===== src/rtl/fifo_uart_tx.sv =====
// Drains 9-bit words from a first-word-fall-through FIFO and sends each one as
// an async serial frame: start bit, 9 data bits LSB first, then 1 or 2 stop bits.
module fifo_uart_tx #(
  parameter int CLKS_PER_BIT = 868,
  parameter int STOP_BITS    = 1
) (
  input  logic       clk,
  input  logic       resetN,
  input  logic [8:0] fifoDO,
  input  logic       fifoEmpty,
  input  logic       txEn,
  output logic       fifoRdEn,
  output logic       txd,
  output logic       busy,
  output logic       frameDone,
  output logic [1:0] dbg_state
);

  localparam int BW = (CLKS_PER_BIT > 1) ? $clog2(CLKS_PER_BIT) : 1;
  localparam logic [BW-1:0] BAUD_LAST = BW'(CLKS_PER_BIT - 1);
  localparam logic [3:0]    DATA_LAST = 4'd8;
  localparam logic [3:0]    STOP_LAST = 4'(STOP_BITS - 1);

  typedef enum logic [1:0] {
    S_IDLE  = 2'd0,
    S_START = 2'd1,
    S_DATA  = 2'd2,
    S_STOP  = 2'd3
  } state_t;

  state_t        state_q, state_d;
  logic [BW-1:0] baud_q, baud_d;
  logic [3:0]    bit_q, bit_d;
  logic [8:0]    shift_q, shift_d;
  logic          txd_q, txd_d;

  logic baud_end;
  logic stop_last;
  logic pop;

  assign baud_end  = (baud_q == BAUD_LAST);
  assign stop_last = (state_q == S_STOP) && baud_end && (bit_q == STOP_LAST);
  // Popping in the final stop cycle lets the next start bit follow with no gap.
  assign pop       = ((state_q == S_IDLE) || stop_last) && txEn && !fifoEmpty && resetN;

  always_comb begin
    state_d = state_q;
    baud_d  = baud_q;
    bit_d   = bit_q;
    shift_d = shift_q;

    unique case (state_q)
      S_IDLE: begin
        baud_d = '0;
        bit_d  = '0;
      end
      S_START: begin
        if (baud_end) begin
          state_d = S_DATA;
          baud_d  = '0;
          bit_d   = '0;
        end else begin
          baud_d = baud_q + 1'b1;
        end
      end
      S_DATA: begin
        if (baud_end) begin
          baud_d = '0;
          if (bit_q == DATA_LAST) begin
            state_d = S_STOP;
            bit_d   = '0;
          end else begin
            shift_d = shift_q >> 1;
            bit_d   = bit_q + 4'd1;
          end
        end else begin
          baud_d = baud_q + 1'b1;
        end
      end
      S_STOP: begin
        if (baud_end) begin
          baud_d = '0;
          if (bit_q == STOP_LAST) begin
            state_d = S_IDLE;
            bit_d   = '0;
          end else begin
            bit_d = bit_q + 4'd1;
          end
        end else begin
          baud_d = baud_q + 1'b1;
        end
      end
      default: state_d = S_IDLE;
    endcase

    if (pop) begin
      state_d = S_START;
      baud_d  = '0;
      bit_d   = '0;
      shift_d = fifoDO;
    end

    // The line is registered, so it is driven from the state being entered.
    unique case (state_d)
      S_START: txd_d = 1'b0;
      S_DATA:  txd_d = shift_d[0];
      default: txd_d = 1'b1;
    endcase
  end

  always_ff @(posedge clk or negedge resetN) begin
    if (!resetN) begin
      state_q <= S_IDLE;
      baud_q  <= '0;
      bit_q   <= '0;
      shift_q <= '0;
      txd_q   <= 1'b1;
    end else begin
      state_q <= state_d;
      baud_q  <= baud_d;
      bit_q   <= bit_d;
      shift_q <= shift_d;
      txd_q   <= txd_d;
    end
  end

  assign fifoRdEn  = pop;
  assign txd       = txd_q;
  assign busy      = (state_q != S_IDLE);
  assign frameDone = stop_last;
  assign dbg_state = state_q;

endmodule


===== config.mk =====
export PLATFORM = ihp-sg13g2
export DESIGN_NAME = fifo_uart_tx
export DESIGN_NICKNAME = d
export VERILOG_FILES = /design/src/rtl/fifo_uart_tx.sv
export SDC_FILE = /design/constraint.sdc
export NUM_CORES = 1
export LEC_CHECK = 0
export BUFFER_PORTS_ARGS = -buffer_cell sg13g2_buf_2
export CORE_ASPECT_RATIO = 1.5
export CORE_MARGIN = 20
export CORE_UTILIZATION = 42
export DETAILED_ROUTE_END_ITERATION = 16
export GPL_TIMING_DRIVEN = 0
export SYNTH_ARGS = -nofsm -noshare
export SYNTH_HDL_FRONTEND = slang
export SYNTH_SLANG_ARGS = --single-unit

===== constraint.sdc =====
create_clock -name clk -period 1.48 [get_ports clk]
set_clock_uncertainty 0.15 [all_clocks]
set_input_delay 0.296 -clock clk [delete_from_list [all_inputs] [get_ports clk]]
set_output_delay 0.296 -clock clk [all_outputs]
set_load 0.02 [all_outputs]

==> results of run 1 <==
## critical path: stages (launching register included)
cell and delay (ns):
dfrbpq_2 0.20, nand2b_2 0.11, buf_1 0.08, nor4_2 0.11, and4_2 0.23, nor2_2 0.05, inv_2 0.03, buf_8 0.07
## final cells by class
type	instances	area, um2
clock buffers	5	72.6
fillers	308	2360
repair buffers	62	660
inverters	8	47.2
plain buffers	5	78.0
flip-flops and latches	26	1280
multi-input cells	120	1280
clock inverters	2	10.9
## sequential cells by signal, indices dropped and copies added (netlist names)
register and count:
bit_q 4, baud_q 10, shift_q 9, dbg_state 2, txd 1
## power by group through the flow
stage,combinational [W],sequential [W],clock (W)
after detailed placement,0.000258,0.00118,0
final,0.000314,0.00117,0.000277
after global routing,0.000346,0.00117,0.000306
after CTS,0.000286,0.00117,0.000287
after global placement,0.000247,0.00117,0
after floorplan,0.000180,0.00117,0
## logic make-up (layout without fill, tap and decap cells)
logic type | after synthesis | count (layout) | share of synthesized area [%]
AOI/OAI and AO/OA | 24 | 24 | 8.80
xor gates and xnor gates | 10 | 10 | 5.54
buffers and inverters | 14 | 82 | 4.85
DFF | 26 | 26 | 48.6
muxes | 3 | 3 | 2.08
and+or+nand+nor | 83 | 83 | 30.1
## timing repair
action | 4_1_cts | 5_1_grt
resized for setup | 29 | 22
setup buffers | 28 | 14
pin swaps | 7 | 10
endpoints found under the setup margin | 16 | 15
## stage by stage
| step | TNS (ns) | setup slack (ns) | power [W] |
|---|---|---|---|
| 4_1_cts | -0.360 | -0.127 | 0.00174 |
| 6_report | -0.0629 | -0.0524 | 0.00176 |
| 5_1_grt | -0.377 | -0.118 | 0.00182 |
| 3_3_place_gp | -3.24 | -0.463 | 0.00142 |
| 3_5_place_dp | -9.91 | -1.05 | 0.00144 |
| 2_1_floorplan | 0 | 0.0212 | 0.00135 |
## worst paths after layout
kind	startpoint	slack (ns)	to
setup / recovery	bit_q[0]	-0.05	fifoRdEn
hold / removal	resetN	0.12	bit_q[1]
setup reg to reg	bit_q[0]	0	bit_q[0]
hold reg to reg	shift_q[8]	0.15	shift_q[8]
max in group asynchronous	resetN	0.73	shift_q[6]
min in group clk	fifoDO[8]	0.13	shift_q[8]
## metal layers
| layer | GRT usage [%] | vias to the layer above | wire length, um |
|---|---|---|---|
| Metal2 | 15.8 | 616 | 2860 |
| Metal3 | 7.36 | 86 | 2090 |
| Metal1 | - | 722 | - |
| Metal4 | 0.354 | 0 | 553 |
| Metal5 | 0 | - | 0 |
## layout by cell type, fill, tap and decap left out
cell      count
nand2b_2      1
nand2b_1      2
and2_1        2
and4_1        1
a21o_1        2
nor2b_2       2
nand2_2       1
nor2b_1       2
or4_1         1
buf_1        33
a21oi_1       6
nand4_1      14
o21ai_1      14
nand3b_1      3
inv_2         2
dfrbpq_1     21
and3_2        1
dfrbpq_2      5
nand2_1      15
and4_2        1
nor4_2        3
buf_16        2
and2_2        3
a21oi_2       1
mux2_1        3
nor2_1       12
xor2_1        7
a221oi_1      1
or3_1         1
buf_2        22
buf_4         8
buf_8         7
xnor2_1       3
nor2_2        5
nand3_1      11
nor3_2        2
inv_1         8
==> results.md, run 1 <==
* Status: finished, violations left
* Failing checks: negative setup slack
* Placer congestion estimate at 0.501
* Switching Share at 20.1%
* Clock tree sinks at 26
* HPWL Detailed at 3540 um
* Synth Cell Area at 2620 um2
* DP Area at 2840 um2
* Largest net degree at the start of global routing at 9
* Pre-antenna DRT Iters at 4
* Non-Filler Instances at 228
* CTS root buf: buf_4
* Max Fclk at 653 MHz
* Netlist cell types at 29
* Logic pwr share at 17.9%
* Vias in the first global route at 1362
* Most used DFF post-synth: dfrbpq_1
* First-pass GRT wire length at 8500 um
* Final ANT Viol Nets at 0
* 1st-iter DRT viols at 87
* Worst IR Drop VDD at 5.18 mV
* TritonCTS clock tree: done
* Hold Path Class: in -> async
* Post-synthesis sequential area ratio at 48.6%
* Cts hold-fix bufs at 0
* Die area at 14300 um2
* Max Slew Vio Count at 0
* Slew margin rel. at 89.4%
* IO Pins at 19
* TritonCTS buffer count at 5
* Core footprint at 5790 um2
* Crit path capture type: output port
* CP startpoint kind: flip-flop
* Die width at 104 um
* Area leader, netlist: dfrbpq_1
* Min Tclk post-route at 1.53 ns
* Initial antenna violation count at 0
* Area contributors post-synth: dfrbpq_1, nand4_1, o21ai_1
* Die height at 137 um
* DR DRC count at 0
* Max-Cap Viols at 0
* Layout cell share with drive strength beyond 1 at 28.9%
* Clk network pwr share at 15.8%
* Top-area cell type share of the netlist area at 48.6%
* CP max FO at 5
* Clock buffer depth at 2
* Max-fanout violation count at 0
* Worst hold slack at 0.124 ns
* Total GRT Usage at 5.56%
* Initial Util at 45.2%
* Clk pin slew, worst setup/hold paths at 0.05 ns
* Final Util at 59.3%
* Worst Tran Pin Value at 0.265 ns
* Fin area at 3430 um2
* Clk Latency, worst-skew pair at 0.19 ns
* I/O Buffers at 18
* Power per cell area at 511 nW/um2
* Rows at 24
* Most frequent cell after synthesis: dfrbpq_1
* LEAKAGE at 170 nW
* Int Power at 0.00140 W
* Synth Instances at 160
* Synth warn at 1
* Nets@finish at 241
* Vias at 1424
* Drt via density at 6.25
* Inst Count DP at 186
* Syn Area/Cell at 16.4 um2
* Setup violations, final at 3
* Top cells by count, synth: dfrbpq_1, nand2_1, nand4_1, nor2_1, o21ai_1
* Syn Nets at 173
* Unrepaired setup endpoints after global routing: true
* GRT overflow at 0
* Tapcells at 0
* Net Switching at 0.000354 W
* Final Worst Setup Slack at -0.0524 ns
* #FFs+latches synth at 26
* Area growth syn-to-layout at 31.2%
* Worst Path Arrival at 1.09 ns
* Sequential share of power at 66.4%
* Critical setup path kind: reg -> out
* Routed length per instance at 24.1 um
* Fin crit share at 104%
* H-tree levels at 2
* Routed Wire Length at 5500 um
* Final-report hold violation count at 0
* R2r worst-path depth at 14
* Worst Path Required at 1.03 ns
* Antenna Cells at 0
Power figures use the tool's default switching activity.
==> run 2: changes to the inputs <==
--- a/config.mk
+++ b/config.mk
@@ -8,7 +8,7 @@
 export BUFFER_PORTS_ARGS = -buffer_cell sg13g2_buf_2
 export CORE_ASPECT_RATIO = 1.5
 export CORE_MARGIN = 20
-export CORE_UTILIZATION = 42
+export CORE_UTILIZATION = 43
 export DETAILED_ROUTE_END_ITERATION = 16
 export GPL_TIMING_DRIVEN = 0
 export SYNTH_ARGS = -nofsm -noshare
==> constraint.sdc (replaced) <==
create_clock -name clk -period 1.48 [get_ports clk]
set_clock_uncertainty 0.15 [all_clocks]
set_input_delay 0.296 -clock clk [delete_from_list [all_inputs] [get_ports clk]]
set_output_delay 0.296 -clock clk [all_outputs]
set_load 0.005 [all_outputs]
==> results.md, run 2 (synthesis gave the netlist of run 1 again) <==
* Antenna Cells at 0 (unchanged)
* IO Pins at 19 (unchanged)
* Unrepaired setup endpoints after global routing: true
* Status: finished, violations left
* Slew margin rel. at 89.6% (+0.21 points)
* Final-report hold violation count at 0 (unchanged)
* Critical path's slowest cell: and4_2
* Power per cell area at 531 nW/um2 (+3.9%)
* Layout cell share with drive strength beyond 1 at 25.6% (-3.4 points)
* Max-Cap Viols at 0 (unchanged)
* Critical setup path kind: reg -> out
* GRT overflow at 0 (unchanged)
* Commonest non-fill, non-tap cell in the layout: buf_1
* Leading cell types in the layout, fill and taps excluded: buf_1, buf_2, dfrbpq_1
* TritonCTS buffer count at 5 (unchanged)
* Tapcells at 0 (unchanged)
* Fin crit share at 104% (+0.36 points)
* CP max stage delay at 0.26 ns (+0.03 ns)
* Clk Latency, worst-skew pair at 0.19 ns (about the same)
* Routed Wire Length at 5320 um (-3.3%)
* Clock buffer depth at 2 (unchanged)
* Clock tree sinks at 26 (unchanged)
* Setup violations, final at 3 (unchanged)
* Bufs and invs on worst path at 2 (-1)
* Min Tclk post-route at 1.54 ns (+0.00534 ns)
* Hold Path Class: in -> async
* H-tree levels at 2 (unchanged)
* Routed length per instance at 23.9 um (-1.2%)
* Placer congestion estimate at 0.498 (-0.58%)
* Final ANT Viol Nets at 0 (unchanged)
* Inst Count DP at 186 (unchanged)
* Biggest register: baud_q
* Max FFs per register at 10 (unchanged)
* Max-fanout violation count at 0 (unchanged)
* Setup crit start: bit_q[0]
* Crit path capture type: output port
* CP delay by family, top: simple AND/OR/NAND/NOR gates
* HPWL Detailed at 3640 um (+2.9%)
* Area growth syn-to-layout at 23.8%
* Total GRT Usage at 5.30% (-0.26 points)
* 1st-iter DRT viols at 65 (-25%)
* CTS root buf: buf_4
* Rows at 24 (unchanged)
* Core footprint at 5750 um2 (-0.75%)
* Biggest regs: baud_q (10), shift_q (9), bit_q (4)
* WP depth at 6 (-1)
* First-pass GRT wire length at 8130 um (-4.3%)
* Die area at 14100 um2 (-1.5%)
* Non-Filler Instances at 223 (-2.2%)
* Worst IR Drop VDD at 4.50 mV (-13%)
* CP max FO at 5 (unchanged)
* Clk pin slew, worst setup/hold paths at 0.05 ns (about the same)
* Nets@finish at 236 (-2.1%)
* Worst Path Arrival at 1.09 ns (about the same)
* Worst-path cell chain: nand2b_1 -> nor4_2 -> and4_2 -> nor2_2 -> inv_1 -> buf_2
* R2r worst-path depth at 6 (-8)
* I/O Buffers at 18 (unchanged)
* Worst Path Required at 1.03 ns (about the same)
* Max Slew Vio Count at 0 (unchanged)
* CP startpoint kind: flip-flop
* Final Worst Setup Slack at -0.0577 ns (-0.00534 ns)
* Failing checks: negative setup slack
* DR DRC count at 0 (unchanged)
* Vias at 1401 (-1.6%)
* Max Fclk at 650 MHz (-0.35%)
* Pre-antenna DRT Iters at 4 (unchanged)
* Worst Tran Pin Value at 0.260 ns (-0.00533 ns)
* Largest net degree at the start of global routing at 9 (unchanged)
* TritonCTS clock tree: done
* Drt via density at 6.28 (+0.59%)
* Die width at 104 um (-0.72%)
* Die height at 136 um (-0.83%)
* Initial Util at 45.5% (+0.34 points)
* Vias in the first global route at 1332 (-2.2%)
* LEAKAGE at 170 nW (-0.16%)
* Power Total at 0.00172 W (-2.0%)
* Worst r2r src: bit_q[0]
* Initial antenna violation count at 0 (unchanged)
-- run 2: changes by cell type in the layout (fill, tap and decap cells not counted), moves of 2 or more --
cell / change
inv_1: +2
inv_2: -2
buf_8: -5
dfrbpq_1: -4
dfrbpq_2: +4
nor4_2: -2
nor4_1: +2
-- run 2: report_power, final --
group / switching (W) / internal (W)
Combinational: 0.000131 / 0.000137
Clock: 0.000150 / 0.000129
Sequential: 0.0000599 / 0.00111
-- run 2: worst paths after layout --
path / end / slack [ns]
worst min-delay path: bit_q[3] / 0.12
max in group asynchronous: shift_q[6] / 0.76
worst max register to register: txd / -0.03
worst max-delay path: fifoRdEn / -0.06
min in group clk: shift_q[8] / 0.13
worst min register to register: shift_q[8] / 0.17
-- run 2: area by class of cell --
type                    count  area, um2
inverters                   8       43.5
clock inverters             2       10.9
plain buffers               3       38.1
repair buffers             59        539
multi-input cells         120       1250
fillers                   338       2510
clock buffers               5       72.6
flip-flops and latches     26       1290
-- run 2: timing repair --
action,CTS,global route
setup buffers,15,21
hold buffers,0,0
setup endpoints to repair,16,16
gates resized for setup,20,15
pin swaps,5,11
-- run 2: through the flow --
stage | hold slack, ns | setup slack (ns) | cell area [um2] | utilization, % | setup TNS, ns
finish | 0.123 | -0.0577 | 3240 | 56.4 | -0.0949
global route | 0.113 | -0.0943 | 3240 | 56.4 | -0.277
CTS | 0.119 | -0.115 | 3120 | 54.3 | -0.417
detailed placement | 0.120 | -0.771 | 2840 | 49.4 | -6.71
global placement | 0.115 | -0.438 | 2780 | 48.4 | -3.19
floorplan | 0.106 | 0.131 | 2620 | - | 0
-- run 2: layer usage --
metal   vias up  wire (um)  track usage, %
Metal1      711          -               -
Metal2      644       3010            14.8
Metal3       46       2080            7.46
Metal4        0        228          0.0359
Metal5        -          0               0
==> run 3: changes to the inputs <==
--- a/config.mk
+++ b/config.mk
@@ -6,11 +6,14 @@
 export NUM_CORES = 1
 export LEC_CHECK = 0
 export BUFFER_PORTS_ARGS = -buffer_cell sg13g2_buf_2
+export CELL_PAD_IN_SITES_DETAIL_PLACEMENT = 1
+export CELL_PAD_IN_SITES_GLOBAL_PLACEMENT = 2
 export CORE_ASPECT_RATIO = 1.5
 export CORE_MARGIN = 20
-export CORE_UTILIZATION = 43
+export CORE_UTILIZATION = 38
 export DETAILED_ROUTE_END_ITERATION = 16
 export GPL_TIMING_DRIVEN = 0
+export PLACE_DENSITY_LB_ADDON = 0.1
 export SYNTH_ARGS = -nofsm -noshare
 export SYNTH_HDL_FRONTEND = slang
 export SYNTH_SLANG_ARGS = --single-unit
==> results.md, run 3 (synthesis gave the netlist of run 1 again) <==
* TritonCTS buffer count at 5 (unchanged)
* Critical setup path kind: reg -> out
* Worst Path Arrival at 1.14 ns (+0.05 ns)
* Vias in the first global route at 1446 (+8.6%)
* Sequential share of power at 67.3% (-0.9 points)
* Hold path depth at 3
* Antenna Cells at 0 (unchanged)
* Unrepaired setup endpoints after global routing: true
* Worst Tran Pin Value at 0.246 ns (-0.0140 ns)
* Crit path capture type: output port
* Status: finished, violations left
* Max-fanout violation count at 0 (unchanged)
* Hold EP: shift_q[8]
* Worst-path cell chain: nand2b_2 -> buf_2 -> nor4_2 -> and4_1 -> nor2_2 -> inv_1 -> buf_2
* Worst IR Drop VDD at 5.01 mV (+11%)
* Power per cell area at 525 nW/um2 (-1.3%)
* CP max FO at 3 (-2)
* Flop-to-flop setup slack at -0.09 ns (-0.06 ns)
* Pre-antenna DRT Iters at 4 (unchanged)
* H-tree levels at 2 (unchanged)
* Setup violations, final at 4 (+1)
* Core footprint at 6600 um2 (+15%)
* Largest net degree at the start of global routing at 9 (unchanged)
* 1st-iter DRT viols at 88 (+35%)
* Power Total at 0.00174 W (+1.0%)
* Switching Share at 20.4% (+0.64 points)
* Min Tclk post-route at 1.59 ns (+0.0488 ns)
* Cts hold-fix bufs at 0 (unchanged)
* Initial Util at 39.6% (-5.9 points)
* Final-report hold violation count at 0 (unchanged)
* Max Fclk at 630 MHz (-3.1%)
* Area growth syn-to-layout at 26.6%
* Biggest register: baud_q
* Worst Path Required at 1.03 ns (about the same)
* Hold Path Class: in -> reg
* Fin area at 3310 um2 (+2.3%)
* CP max stage delay at 0.24 ns (-0.02 ns)
* CTS root buf: buf_4
* Max-Cap Viols at 0 (unchanged)
* Fin crit share at 107% (+3.3 points)
* Int Power at 0.00138 W (+0.21%)
* Bufs and invs on worst path at 3 (+1)
* Nets@finish at 241 (+2.1%)
* DP Area at 2840 um2 (unchanged)
* Critical path's slowest cell: and4_1
* Die height at 142 um (+4.5%)
* First-pass GRT wire length at 9400 um (+16%)
* Routed length per instance at 26.5 um (+11%)
* Slew margin rel. at 90.2% (+0.56 points)
* TritonCTS clock tree: done
* Logic pwr share at 16.0% (+0.4 points)
* Clk pin slew, worst setup/hold paths at 0.05 ns (about the same)
* HPWL Detailed at 3920 um (+7.7%)
* Placer congestion estimate at 0.504 (+1.3%)
* I/O Buffers at 18 (unchanged)
* Drt via density at 6.19 (-1.4%)
* GRT overflow at 0 (unchanged)
* Rows at 26 (+8.3%)
* Clock buffer depth at 2 (unchanged)
* Most used cell, CP: buf_2
* Max Slew Vio Count at 0 (unchanged)
* Biggest regs: baud_q (10), shift_q (9), bit_q (4)
* DR DRC count at 0 (unchanged)
* Max FFs per register at 10 (unchanged)
* Worst r2r src: bit_q[0]
* Inst Count DP at 186 (unchanged)
* R2r worst-path depth at 7 (+1)
* Routed Wire Length at 6040 um (+14%)
* LEAKAGE at 199 nW (+17%)
* Clk Latency, worst-skew pair at 0.20 ns (about the same)
* Hold Path Origin: fifoDO[8]
* CP delay by family, top: simple AND/OR/NAND/NOR gates
* Initial antenna violation count at 0 (unchanged)
* Net Switching at 0.000355 W (+4.3%)
* Clk network pwr share at 16.7% (+0.5 points)
* Clock tree sinks at 26 (unchanged)
* Layout cell share with drive strength beyond 1 at 25.9% (+0.32 points)
* Vias at 1412 (+0.79%)
* Final Worst Setup Slack at -0.107 ns (-0.0488 ns)
* Die width at 108 um (+3.9%)
* Commonest non-fill, non-tap cell in the layout: buf_1
* Die area at 15300 um2 (+8.6%)
* IO Pins at 19 (unchanged)
* CP startpoint kind: flip-flop
* Total GRT Usage at 5.68% (+0.38 points)
* Failing checks: negative setup slack
* Crit Reg-Reg Endpoint: txd
* Leading cell types in the layout, fill and taps excluded: buf_1, buf_2, dfrbpq_1
* Final ANT Viol Nets at 0 (unchanged)
* Non-Filler Instances at 228 (+2.2%)
* Tapcells at 0 (unchanged)
## run 3: cell types whose count changed in the layout (fill, tap and decap cells not counted), sizes merged
cell	change
buf	+5
## run 3: power groups by stage
stage,sequential (W),clock (W),combinational [W]
after floorplan,0.00116,0,0.000173
after global placement,0.00118,0,0.000240
after detailed placement,0.00118,0,0.000254
after CTS,0.00117,0.000293,0.000266
after global routing,0.00118,0.000320,0.000307
final,0.00117,0.000290,0.000277
## run 3: how the worst max path moves through the flow
stage,cells past startpoint,to,slack (ns),start
finish,7,fifoRdEn,-0.11,bit_q[0]
global route,7,fifoRdEn,-0.18,bit_q[0]
CTS,8,fifoRdEn,-0.13,dbg_state[1]
detailed placement,11,fifoRdEn,-0.77,resetN
global placement,8,fifoRdEn,-0.46,resetN
floorplan,6,fifoRdEn,0.13,fifoEmpty
## run 3: worst register-to-register path, delay by kind of cell (launching register included)
| kind | cells | stage delay (ns) |
|---|---|---|
| AND/OR/NAND/NOR | 4 | 0.67 |
| buffers and inverters | 2 | 0.27 |
| flip-flops | 1 | 0.20 |
| multiplexers | 1 | 0.16 |
## run 3: layer usage
layer / wire length [um] / track usage (%)
Metal4: 149 / 0
Metal5: 0 / 0
Metal2: 3680 / 16.1
Metal3: 2210 / 7.55
## run 3: final cells by class
cell class | instances | area (um2)
clock buffers | 5 | 72.6
flip-flops and latches | 26 | 1280
repair buffers | 63 | 581
multi-input cells | 120 | 1270
plain buffers | 4 | 56.2
clock inverters | 2 | 10.9
inverters | 8 | 43.5
fillers | 473 | 3290
## run 3: stage by stage
step	setup WS (ns)	TNS (ns)	hold slack, ns	util [%]
2_1_floorplan	0.131	0	0.106	-
3_3_place_gp	-0.459	-3.38	0.115	42.1
3_5_place_dp	-0.770	-6.61	0.121	43.0
4_1_cts	-0.132	-0.339	0.120	48.6
5_1_grt	-0.175	-0.999	0.115	50.2
6_report	-0.107	-0.357	0.122	50.2
## run 3: timing repair
action / CTS / global route
hold endpoints to repair: 0 / 0
resized for setup: 23 / 14
setup buffers: 29 / 14
endpoints found under the setup margin: 16 / 16
pin swaps: 7 / 17
cloned: 0 / 0
